[src/rtl/pri_encoder_hs.sv]
// Purpose: captures request rising edges into sticky pending bits and hands the highest pending index to a valid/ready consumer.
// Latency: 2 cycles from the edge that samples a rise to code_valid; back-to-back codes with no bubble while requests remain.
// Backpressure: code_o is held stable while code_ready is low; new requests accumulate in pending, and a repeat of a pending request sets overrun.
module pri_encoder_hs #(
    parameter int N = 4,
    parameter int W = 2
) (
    input  logic         clk,
    input  logic         rst_n,
    input  logic         en,
    input  logic [N-1:0] req,
    output logic [W-1:0] code_o,
    output logic         code_valid,
    input  logic         code_ready,
    output logic [N-1:0] pending,
    output logic         overrun,
    input  logic         ovr_clr
);

    typedef enum logic {IDLE, PRESENT} state_t;

    state_t       state;
    logic [N-1:0] req_q;
    logic [N-1:0] rise;
    logic [N-1:0] cap;
    logic [N-1:0] clr;
    logic [N-1:0] code_oh;
    logic [N-1:0] rem;
    logic         accept;

    // Later (higher) indices overwrite earlier ones, so the highest set bit wins.
    function automatic logic [W-1:0] prio(input logic [N-1:0] v);
        logic [W-1:0] r;
        r = '0;
        for (int i = 0; i < N; i++) begin
            if (v[i]) r = W'(i);
        end
        return r;
    endfunction

    function automatic logic [N-1:0] onehot(input logic [W-1:0] c);
        logic [N-1:0] r;
        r = '0;
        for (int i = 0; i < N; i++) begin
            r[i] = (c == W'(i));
        end
        return r;
    endfunction

    always_comb begin
        accept  = code_valid && code_ready;
        rise    = req & ~req_q;
        cap     = en ? rise : '0;
        code_oh = onehot(code_o);
        clr     = accept ? code_oh : '0;
        // Same-cycle captures are excluded; they are picked up later via IDLE.
        rem     = pending & ~code_oh;
    end

    always_ff @(posedge clk) begin
        if (!rst_n) begin
            state      <= IDLE;
            req_q      <= '0;
            pending    <= '0;
            code_o     <= '0;
            code_valid <= 1'b0;
            overrun    <= 1'b0;
        end else begin
            req_q   <= req;
            pending <= (pending & ~clr) | cap;

            if (|(cap & pending & ~clr)) begin
                overrun <= 1'b1;
            end else if (ovr_clr) begin
                overrun <= 1'b0;
            end

            case (state)
                IDLE: begin
                    if (|pending) begin
                        code_o     <= prio(pending);
                        code_valid <= 1'b1;
                        state      <= PRESENT;
                    end
                end
                PRESENT: begin
                    if (accept) begin
                        if (|rem) begin
                            code_o <= prio(rem);
                        end else begin
                            code_valid <= 1'b0;
                            state      <= IDLE;
                        end
                    end
                end
                default: begin
                    code_valid <= 1'b0;
                    state      <= IDLE;
                end
            endcase
        end
    end

endmodule

[config.mk]
export PLATFORM = ihp-sg13g2
export DESIGN_NAME = pri_encoder_hs
export DESIGN_NICKNAME = d
export VERILOG_FILES = /design/src/rtl/pri_encoder_hs.sv
export SDC_FILE = /design/constraint.sdc
export NUM_CORES = 1
export LEC_CHECK = 0
export BUFFER_PORTS_ARGS = -buffer_cell sg13g2_buf_1
export CORE_AREA = 18 18 81 84
export CTS_CLUSTER_SIZE = 5
export DETAILED_ROUTE_END_ITERATION = 8
export DIE_AREA = 0 0 99 102
export MAX_ROUTING_LAYER = Metal4
export PLACE_DENSITY = 0.53
export SETUP_SLACK_MARGIN = 0.2
export SYNTH_ARGS = -nofsm -noshare
export SYNTH_HDL_FRONTEND = slang
export SYNTH_SLANG_ARGS = --single-unit
[constraint.sdc]
create_clock -name clk -period 1.1 [get_ports clk]
set_input_delay 0.165 -clock clk [delete_from_list [all_inputs] [get_ports clk]]
set_output_delay 0.165 -clock clk [all_outputs]
set_load 0.05 [all_outputs]
## Word-level counts from Yosys, hierarchy flattened

Cells that the tools add are included.

- Logic and storage cells: 53
- Output and inout port bits: 8
- Register bits: 13
- Bits of input ports: 9

- Bitwise operators: 10
- Mux-type cells: 22
- Reductions and logical operators: 8
- Equal/unequal tests: 7

Operators with widths:

| cell | count |
|---|---|
| $and A4 B4 Y4 | 5 |
| $mux W2 | 7 |
| $not A4 Y4 | 3 |
| $reduce_or A4 Y1 | 3 |
| $mux W1 | 10 |
| $mux W4 | 2 |
| $reduce_and A3 Y1 | 2 |
| $eq A2 B2 Y1 const B | 2 |
| $ne A2 B1 Y1 const B | 2 |
| $ne A2 B2 Y1 const B | 2 |
| $or A4 B4 Y4 | 1 |
| $pmux W1 S2 | 2 |
| $pmux W2 S2 | 1 |
| $eq A2 B1 Y1 const B | 1 |
| $logic_not A2 Y1 | 1 |
| $reduce_bool A2 Y1 | 1 |
| $logic_and A1 B1 Y1 | 1 |
| $not A1 Y1 | 1 |

## Logic depth before layout (Yosys ltp)

Gate-level depths: netlist of run 1.

- Depth after elaboration: 9
- Mapped depth: 5
- Gate-level depth less buffers: 4

## Worst setup path before layout of run 1

No wires, ideal clock.

- Path type: reg-to-reg
- Start point: register code_o[1]
- End point: register code_o[1]
- Data required time: 0.978 ns
- Clock period less this slack: 1.134 ns
- Cell stages (with the launch flop): 6
- Path slack: -0.034 ns
- Arrival: 1.011 ns
- Path buffers: 1
- Setup time: 0.122 ns
- Path through: dfrbpq_1 > buf_8 > mux2_1 > o21ai_1 > a221oi_1 > mux2_1

- Longest elaborated chain between the ends: 8
- Elaborated cells on any way between the ends: 14
- Those cells by class: 4 x eq/ne; 5 x mux; 2 x bitwise; 3 x reduce/logical

Ends and longest elaborated chain:

| what | line | text |
|---|---|---|
| start, declared | 12 | `output logic [W-1:0] code_o,` |
| start signal, assigned | 81 | `code_o <= prio(pending);` |
| start signal, assigned | 89 | `code_o <= prio(rem);` |
| $eq A2 B2 Y1 | 45 | `r[i] = (c == W'(i));` |
| $not A4 Y4 * | 57 | `rem = pending & ~code_oh;` |
| $and A4 B4 Y4 * | 57 |  |
| $mux W2 (2 in series) | 36 | `if (v[i]) r = W'(i);` |
| $mux W2 | 88 | `if (\|rem) begin` |
| $mux W2 | 87 | `if (accept) begin` |
| $pmux W2 S2 | 78 | `case (state)` |

Mark *: on every way between the ends. The rest lies on a longest branch, timed or not. The select of a mux whose other input is x is not followed.
A chain may end at the register's enable or synchronous reset.

## Final worst setup path of run 1

- Start point: register code_o[1]
- End point: register code_o[0]

- Longest elaborated chain between the ends: 9
- Elaborated cells on any way between the ends: 15
- Those cells by class: 4 x eq/ne; 6 x mux; 2 x bitwise; 3 x reduce/logical

Ends and longest elaborated chain:

| what | line |
|---|---|
| $eq A2 B1 Y1 | 45 |
| $not A4 Y4 * | 57 |
| $and A4 B4 Y4 * | 57 |
| $mux W1 | 36 |
| $mux W2 (2 in series) | 36 |
| $mux W2 | 88 |
| $mux W2 | 87 |
| $pmux W2 S2 | 78 |

Marks and branches as above.

==> results.json, run 1 <==
{
  "status": "completed",
  "cpMaxStageDelayCell": "dfrbpq_2",
  "synth_ff_type": "dfrbpq_1",
  "routed-via-count": 723,
  "arrival_ps": 1040,
  "num_rows": 17,
  "die_x_um": 99,
  "synth_area_leader_cell": "dfrbpq_1",
  "layout_setup_ws_ps": 128,
  "die_y_um": 102,
  "numCtsBuffers": 3,
  "crit_type": "reg2reg",
  "use_metal4_pct": 0,
  "netlist_top_cells_count": "nor2_1, dfrbpq_1, and2_1",
  "gr-usage-all-layers_pct": 5.40,
  "numPortBuffers": 16,
  "min_path_type": "in2reg",
  "synth_top_cells_by_area": "dfrbpq_1, nor2_1, and2_1, a221oi_1, mux2_1",
  "worstPathMaxFanout": 4,
  "worstPathCellList": "mux2_1 > o21ai_1 > a221oi_1 > buf_2 > mux2_1",
  "yosysMostFrequentCell": "nor2_1",
  "antenna_found_initial": 0,
  "core_um2": 4010,
  "cp_top_family": "multiplexers",
  "gp_congestion": 0.633,
  "wl_per_cell_um": 20.5,
  "drive_above_1_share_pct": 13.1,
  "period_share_pct": 88.3,
  "hold_viol": 0,
  "slew_viol_final": 0,
  "netlist_instances": 87,
  "setup_tns_ps": 0,
  "peakVddDrop_mv": 5.48,
  "max_slew_margin_pct": 90.6,
  "cap_violations": 0,
  "firstDrtPassIters": 4,
  "required_ps": 1170,
  "path_clk_slew_ps": 90,
  "viasPerCell": 5.56,
  "h-tree-depth": 1,
  "switchingPower_uw": 260,
  "yosysWarnings": 1,
  "cts.root.buffer_cell": "buf_2",
  "syn_area_per_cell_um2": 15.6,
  "p_leak_uw": 0.148,
  "post-route-drc-count": 0,
  "fanout_violations": 0,
  "crit_buf_inv": 1,
  "metal3_usage_pct": 6.02,
  "setup_violations": 0,
  "swShare_pct": 23.8,
  "grt_max_degree": 8,
  "clock_sinks": 13,
  "top_usage_layer": "Metal2",
  "initial_core_util_pct": 33.8,
  "dieArea_um2": 10100,
  "grt_pass1_vias": 731,
  "grt_setup_unrepaired": "true",
  "grtUsagemetal2_pct": 10.0,
  "taps": 0,
  "pre_cts_ws_ps": 135,
  "num_antenna_cells": 0,
  "post-route-util_pct": 42.3,
  "synth_top_cell_area_share_pct": 47.1,
  "internal_power_uw": 833,
  "ios": 17,
  "drtIter0Drc": 67,
  "max_freq_mhz": 1030,
  "overflow": 0,
  "syn2layout_area_growth_pct": 25.3,
  "startpoint_type": "flop",
  "cpPeakStageDelay_ps": 220,
  "nNetsFinal": 140,
  "worstSkewPairLatency_ps": 180,
  "worst_slew_pin_slew_ps": 236,
  "end_kind": "flop",
  "clock_skew_ps": 9.00,
  "p_comb_share_pct": 20.8,
  "dp_hpwl_mm": 2.10,
  "clock_tree.buffer_depth": 2,
  "seq_power_share_pct": 64.2,
  "ys_ff_latch": 13,
  "power_density_nw_per_um2": 645,
  "period_minus_slack_ps": 972,
  "cpMostUsedCell": "mux2_1",
  "pwr-share-clk_pct": 15.0,
  "ys_types": 24,
  "wirelength_mm": 2.67,
  "ys_seq_area_share_pct": 47.1,
  "detail-route-antenna-nets": 0,
  "grt_pass1_wl_mm": 4.27,
  "syn_area_um2": 1350,
  "cts_tree": "done"
}
## layout make-up
class                           instances  area [um2]
Fill cell                             266        2310
Multi-Input combinational cell         64         648
Sequential cell                        13         646
Timing Repair Buffer                   28         230
Tie cell                               13        94.3
Inverter                                8        45.4
Clock buffer                            3        27.2
Clock inverter                          1        5.44
## power by group through the flow
stage | Combinational (uW) | Clock (uW) | Sequential, uW
finish | 228 | 164 | 702
global placement | 196 | 0 | 718
global route | 249 | 191 | 705
floorplan | 112 | 0 | 754
CTS | 213 | 175 | 701
detailed placement | 197 | 0 | 719
## per-layer routing
| layer | wire [um] | part of all wire [%] |
|---|---|---|
| Metal2 | 1390 | 52 |
| Metal4 | 84 | 3.1 |
| Metal5 | 0 | 0 |
| Metal3 | 1190 | 45 |
## cell families (layout without fill, tap and decap cells)
family,count (synthesis),after routing,synth area share [%]
AND/OR/NAND/NOR,42,42,27.5
flip-flops,13,13,47.1
AO/OA/AOI/OAI,18,18,14.6
other,1,13,0.536
multiplexers,4,4,5.36
buffers and inverters,9,40,4.96
## final timing paths
check,slack (ps),to,startpoint,cells after the start
max,130,code_o[0],code_o[1],5
min reg2reg,360,pending[2],req_q[2],3
max reg2reg,130,code_o[0],code_o[1],5
min,120,req_q[1],req[1],2
## cells in the final DEF, fill, tap and decap left out
cell type,n
a22oi_1,2
inv_1,8
nand2b_1,1
nand2_1,3
nand4_1,1
buf_2,9
a221oi_1,5
or2_1,1
nand3b_1,1
o21ai_1,3
inv_2,1
nor2_1,16
buf_8,1
and3_1,1
nor4_1,1
buf_1,21
mux2_1,4
a21oi_2,1
and2_1,9
or3_1,1
dfrbpq_2,5
and4_1,1
tiehi,13
dfrbpq_1,8
a21o_1,1
or4_1,1
nor3_1,1
a21oi_1,6
nor2b_1,4
## repair_timing
| item | in CTS | in global routing |
|---|---|---|
| hold endpoints to repair | 0 | 0 |
| hold buffers | 0 | 0 |
| setup endpoints to repair | 3 | 7 |
| setup buffers | 6 | 2 |
| gates resized for setup | 3 | 5 |
| pin swaps | 5 | 3 |
## per-stage QoR
step                total power [uW]  cell area, um2  std cells  hold slack, ps
finish                          1090            1700        130             125
global route                    1150            1700        130             111
CTS                             1090            1670        128             117
detailed placement               916            1570        118             327
global placement                 914            1570        118             323
floorplan                        866            1450         99             252
## sequential cells by signal, indices dropped and copies added, names as in the netlist
signal / count
code_o: 2
code_valid: 1
overrun: 1
pending: 4
req_q: 4
state: 1
(Power assumes the default switching activity.)
==> run 2, diff against run 1 <==
--- a/config.mk
+++ b/config.mk
@@ -5,13 +5,14 @@
 export SDC_FILE = /design/constraint.sdc
 export NUM_CORES = 1
 export LEC_CHECK = 0
+export ABC_AREA = 1
 export BUFFER_PORTS_ARGS = -buffer_cell sg13g2_buf_1
 export CORE_AREA = 18 18 81 84
 export CTS_CLUSTER_SIZE = 5
 export DETAILED_ROUTE_END_ITERATION = 8
 export DIE_AREA = 0 0 99 102
 export MAX_ROUTING_LAYER = Metal4
-export PLACE_DENSITY = 0.53
+export PLACE_DENSITY = 0.51
 export SETUP_SLACK_MARGIN = 0.2
 export SYNTH_ARGS = -nofsm -noshare
 export SYNTH_HDL_FRONTEND = slang
==> results.json, run 2 <==
{
  "p_leak_uw": 0.152,
  "detail-route-antenna-nets": 0,
  "path_clk_slew_ps": 80,
  "status": "completed",
  "netlist_top_cells_count": "inv_1, dfrbpq_1, nand2_1",
  "num_rows": 17,
  "ios": 17,
  "overflow": 0,
  "cts_tree": "done",
  "antenna_found_initial": 0,
  "numCtsBuffers": 3,
  "r2r_slack_ps": 150,
  "grt_max_degree": 8,
  "core_um2": 4010,
  "seq_power_share_pct": 58.1,
  "r2r_end": "code_o[0]",
  "synth_top_cells_by_area": "dfrbpq_1, nand2_1, inv_1, nand2_2, a21oi_1",
  "hold_path_end": "req_q[1]",
  "wirelength_mm": 2.33,
  "synth_ff_type": "dfrbpq_1",
  "hold_viol": 0,
  "num_antenna_cells": 0,
  "final_common_cell": "buf_1",
  "timing.rr.start": "code_o[0]",
  "mostFrequentLayoutCells": "buf_1, inv_1, tiehi",
  "hp-start": "req[1]",
  "internal_power_uw": 934,
  "max_slew_margin_pct": 91.2,
  "cts_hold_buffers": 0,
  "taps": 0,
  "crit_type": "reg2reg",
  "h-tree-depth": 1,
  "ys_types": 19,
  "drive_above_1_share_pct": 23.4,
  "startpoint_type": "flop",
  "netlist_instances": 90,
  "syn2layout_area_growth_pct": 24.0,
  "swShare_pct": 30.5,
  "post-route-drc-count": 0,
  "power_density_nw_per_um2": 834,
  "arrival_ps": 1010,
  "worstSkewPairLatency_ps": 170,
  "grt_pass1_wl_mm": 3.84,
  "routed-via-count": 600,
  "p_comb_share_pct": 30.3,
  "required_ps": 1160,
  "period_share_pct": 86.1,
  "end_kind": "flop",
  "cap_violations": 0,
  "period_minus_slack_ps": 947,
  "fillCellCount": 278,
  "synth_area_leader_cell": "dfrbpq_1",
  "peakVddDrop_mv": 12.9,
  "ys_seq_area_share_pct": 49.0,
  "switchingPower_uw": 410,
  "slew_viol_final": 0,
  "pre_cts_ws_ps": 158,
  "clock_skew_ps": 4.54,
  "worstPathMaxFanout": 5,
  "wl_per_cell_um": 18.2,
  "clock_sinks": 13,
  "min_path_type": "in2reg",
  "viasPerCell": 4.69,
  "yosysMostFrequentCell": "inv_1",
  "grt_setup_unrepaired": "true",
  "syn_area_um2": 1300,
  "holdPathStages": 3,
  "worst-r2r-cell-count": 9,
  "syn_area_per_cell_um2": 14.4,
  "die_y_um": 102,
  "synth_top_cell_area_share_pct": 49.0,
  "pwr-share-clk_pct": 11.5,
  "gr-usage-all-layers_pct": 4.88,
  "max_freq_mhz": 1060,
  "cts.root.buffer_cell": "buf_2",
  "fanout_violations": 0,
  "numPortBuffers": 16,
  "setup_tns_ps": 0,
  "dieArea_um2": 10100,
  "firstDrtPassIters": 4,
  "dp_hpwl_mm": 1.81,
  "initial_core_util_pct": 32.4,
  "worst_slew_pin_slew_ps": 220,
  "yosysWarnings": 1,
  "largest_registers": "pending: 4 flops, req_q: 4 flops, code_o: 2 flops",
  "die_x_um": 99,
  "drtIter0Drc": 53,
  "nNetsFinal": 138,
  "layout_setup_ws_ps": 153,
  "grt_pass1_vias": 638,
  "setup_violations": 0,
  "clock_tree.buffer_depth": 2,
  "ys_ff_latch": 13,
  "gp_congestion": 0.589
}
## run 2: changes by cell type after synthesis, sizes merged, moves of 4 or more
cell	before	now
nor2	16	9
inv	8	16
a221oi	5	0
mux2	4	0
nand2	3	19
and2	9	1
## run 2: what timing repair did
item / CTS / global route
setup endpoints to repair: 3 / 5
resized for setup: 0 / 2
setup buffers: 5 / 1
pin swaps: 4 / 3
## run 2: how the worst max path moves through the flow
stage	slack [ps]	startpoint	end
global route	90	code_o[0]	code_o[0]
finish	150	code_o[0]	code_o[0]
detailed placement	160	state	code_o[0]
CTS	170	code_o[0]	code_o[0]
global placement	130	state	code_o[0]
floorplan	180	code_o[1]	code_o[0]
## run 2: layout make-up
class	instances	area, um2	area share, %
clock buffer	3	27.2	1.69
clock inverter	1	5.44	0.338
inverter	16	94.3	5.86
multi-input combinational	60	568	35.2
sequential	13	650	40.3
tie	13	94.3	5.86
timing repair buffer	22	172	10.7
## run 2: per-layer routing
layer,up-vias,wire length (um),global-route usage [%]
Metal5,-,0,-
Metal2,233,1360,9.69
Metal4,0,48,0
Metal3,9,926,4.94
Metal1,358,-,-
## run 2: stage by stage
stage	hold WS (ps)	utilization (%)	total power [uW]	cell area [um2]	std cells
2_1_floorplan	244	-	1080	1400	102
3_3_place_gp	318	37.8	1170	1520	118
3_5_place_dp	317	37.8	1160	1520	118
4_1_cts	123	39.8	1340	1600	127
5_1_grt	121	40.2	1430	1610	128
6_report	128	40.2	1340	1610	128
## run 2: critical path, stage by stage (launching register included)
cell and delay (ps):
dfrbpq_2 260, nand2_2 60, nand2_2 50, nand2_2 50
inv_2 30, nand3_1 150, nand2_2 70, nor2b_2 50
nand2_2 30, nor2b_2 90
## run 2: cell families (layout without fill, tap and decap cells)
logic type	count (synthesis)	after routing	synth area share, %
other	1	13	0.559
DFF	13	13	49.0
buffers and inverters	16	42	7.12
AOI/OAI and AO/OA	15	15	10.9
and+or+nand+nor	45	45	32.4
## run 2: power groups by stage
stage	sequential [uW]	clock (uW)	combinational [uW]
3_5_place_dp	796	0	366
5_1_grt	787	189	451
4_1_cts	782	165	393
2_1_floorplan	869	0	208
6_report	781	155	407
3_3_place_gp	794	0	373
==> run 3, diff against run 2 <==
--- a/config.mk
+++ b/config.mk
@@ -6,13 +6,13 @@
 export NUM_CORES = 1
 export LEC_CHECK = 0
 export ABC_AREA = 1
-export BUFFER_PORTS_ARGS = -buffer_cell sg13g2_buf_1
 export CORE_AREA = 18 18 81 84
 export CTS_CLUSTER_SIZE = 5
 export DETAILED_ROUTE_END_ITERATION = 8
 export DIE_AREA = 0 0 99 102
+export DONT_BUFFER_PORTS = 1
 export MAX_ROUTING_LAYER = Metal4
-export PLACE_DENSITY = 0.51
+export PLACE_DENSITY = 0.46
 export SETUP_SLACK_MARGIN = 0.2
 export SYNTH_ARGS = -nofsm -noshare
 export SYNTH_HDL_FRONTEND = slang
==> constraint.sdc (replaced) <==
create_clock -name clk -period 1.1 [get_ports clk]
set_input_delay 0.22 -clock clk [delete_from_list [all_inputs] [get_ports clk]]
set_output_delay 0.22 -clock clk [all_outputs]
set_load 0.05 [all_outputs]
==> results.json, run 3 (synthesis gave the netlist of run 2 again) <==
{
  "status": "completed",
  "wirelength_mm": 2.36,
  "required_ps": 1160,
  "cpMostUsedCell": "nand2_2",
  "detail-route-antenna-nets": 0,
  "cts_tree": "done",
  "multi_input_area_um2": 562,
  "mostFrequentLayoutCells": "inv_1, buf_1, tiehi",
  "routed-via-count": 591,
  "gr-usage-all-layers_pct": 4.91,
  "clock_skew_ps": 7.81,
  "placed_area_um2": 1460,
  "startpoint_type": "flop",
  "numPortBuffers": 0,
  "dp_hpwl_mm": 1.87,
  "cts.root.buffer_cell": "buf_2",
  "use_metal4_pct": 0,
  "crit_buf_inv": 1,
  "worstPathMaxFanout": 5,
  "cap_violations": 0,
  "metal3_usage_pct": 5.09,
  "power_density_nw_per_um2": 855,
  "post-route-util_pct": 38.9,
  "fanout_violations": 0,
  "routed-wl-metal3_um": 967,
  "antenna_found_initial": 0,
  "wl_metal2_mm": 1.34,
  "regArea_um2": 651,
  "worstPathCellList": "nand2_2 > nand2_2 > nand2_2 > inv_2 > nand3_1 > nand2_2 > nor2b_2 > nand2_2 > nor2b_2",
  "overflow": 0,
  "num_rows": 17,
  "period_minus_slack_ps": 920,
  "routed-wl-metal4_um": 51,
  "fillCellCount": 277,
  "wl_per_cell_um": 19.3,
  "top_usage_layer": "Metal2",
  "peakVddDrop_mv": 3.91,
  "setup_violations": 0,
  "firstDrtPassIters": 4,
  "viasPerCell": 4.84,
  "clock_tree.buffer_depth": 2,
  "end_kind": "flop",
  "syn2layout_area_growth_pct": 20.0,
  "die_x_um": 99,
  "post-route-drc-count": 0,
  "grt_max_degree": 8,
  "slew_viol_final": 0,
  "nNetsFinal": 132,
  "initial_core_util_pct": 32.4,
  "gp_congestion": 0.603,
  "p_leak_uw": 0.155,
  "period_share_pct": 83.6,
  "core_um2": 4010,
  "grt_pass1_vias": 597,
  "r2r_slack_ps": 180,
  "grt_setup_unrepaired": "true",
  "hold_viol": 0,
  "worst_slew_pin_slew_ps": 235,
  "path_clk_slew_ps": 80,
  "die_y_um": 102,
  "cpPeakStageDelay_ps": 250,
  "max_slew_margin_pct": 90.6,
  "arrival_ps": 980,
  "max_freq_mhz": 1090,
  "cp_top_family": "simple AND/OR/NAND/NOR gates",
  "largest_registers": "pending: 4 flops, req_q: 4 flops, code_o: 2 flops",
  "numCtsBuffers": 3,
  "cpMaxStageDelayCell": "dfrbpq_2",
  "dieArea_um2": 10100,
  "drtIter0Drc": 40,
  "h-tree-depth": 1,
  "min_path_type": "in2reg",
  "fin_area_um2": 1560,
  "taps": 0,
  "clock_sinks": 13,
  "worstSkewPairLatency_ps": 180,
  "num_antenna_cells": 0,
  "ios": 17,
  "grt_pass1_wl_mm": 3.79,
  "crit_type": "reg2reg",
  "grtUsagemetal2_pct": 9.59,
  "setup_tns_ps": 0,
  "drive_above_1_share_pct": 22.1
}
## run 3: cell types whose count changed in the layout (fill, tap and decap cells not counted), sizes merged
cell	previous run	this run
buf	25	19
## run 3: stage by stage
step / total power, uW / instances / hold WS (ps) / setup slack, ps
CTS: 1320 / 116 / 106 / 184
floorplan: 1080 / 102 / 299 / 180
detailed placement: 1150 / 110 / 303 / 150
global placement: 1150 / 110 / 303 / 154
finish: 1330 / 122 / 111 / 180
global route: 1410 / 122 / 97.9 / 81.0
## run 3: cell type report
cell class              instances  area share [%]
clock inverters                 1           0.349
inverters                      16            6.05
flip-flops and latches         13            41.8
repair buffers                 16            7.92
multi-input cells              60            36.1
tie cells                      13            6.05
clock buffers                   3            1.75
## run 3: path summary, 6_finish.rpt
kind	startpoint	end	depth (start not counted)
hold / removal	req[1]	req_q[1]	2
setup / recovery	code_o[0]	code_o[0]	9
setup reg to reg	code_o[0]	code_o[0]	9
hold reg to reg	req_q[3]	pending[3]	2
## run 3: where the power goes
part,switching (uW),internal [uW]
combinational,253,140
sequential,51.2,729
clock,101,57.8
total,406,926
## run 3: routing by layer
layer	share of wire (%)	up-vias
Metal1	-	349
Metal2	57	235
Metal5	0	-
Metal4	2.2	0
Metal3	41	7
## run 3: what timing repair did
| item | 4_1_cts | 5_1_grt |
|---|---|---|
| setup buffers | 2 | 6 |
| pin swaps | 2 | 1 |
| hold endpoints to repair | 0 | 0 |
| gates resized for setup | 0 | 1 |
| setup endpoints to repair | 3 | 7 |
| hold buffers | 0 | 0 |
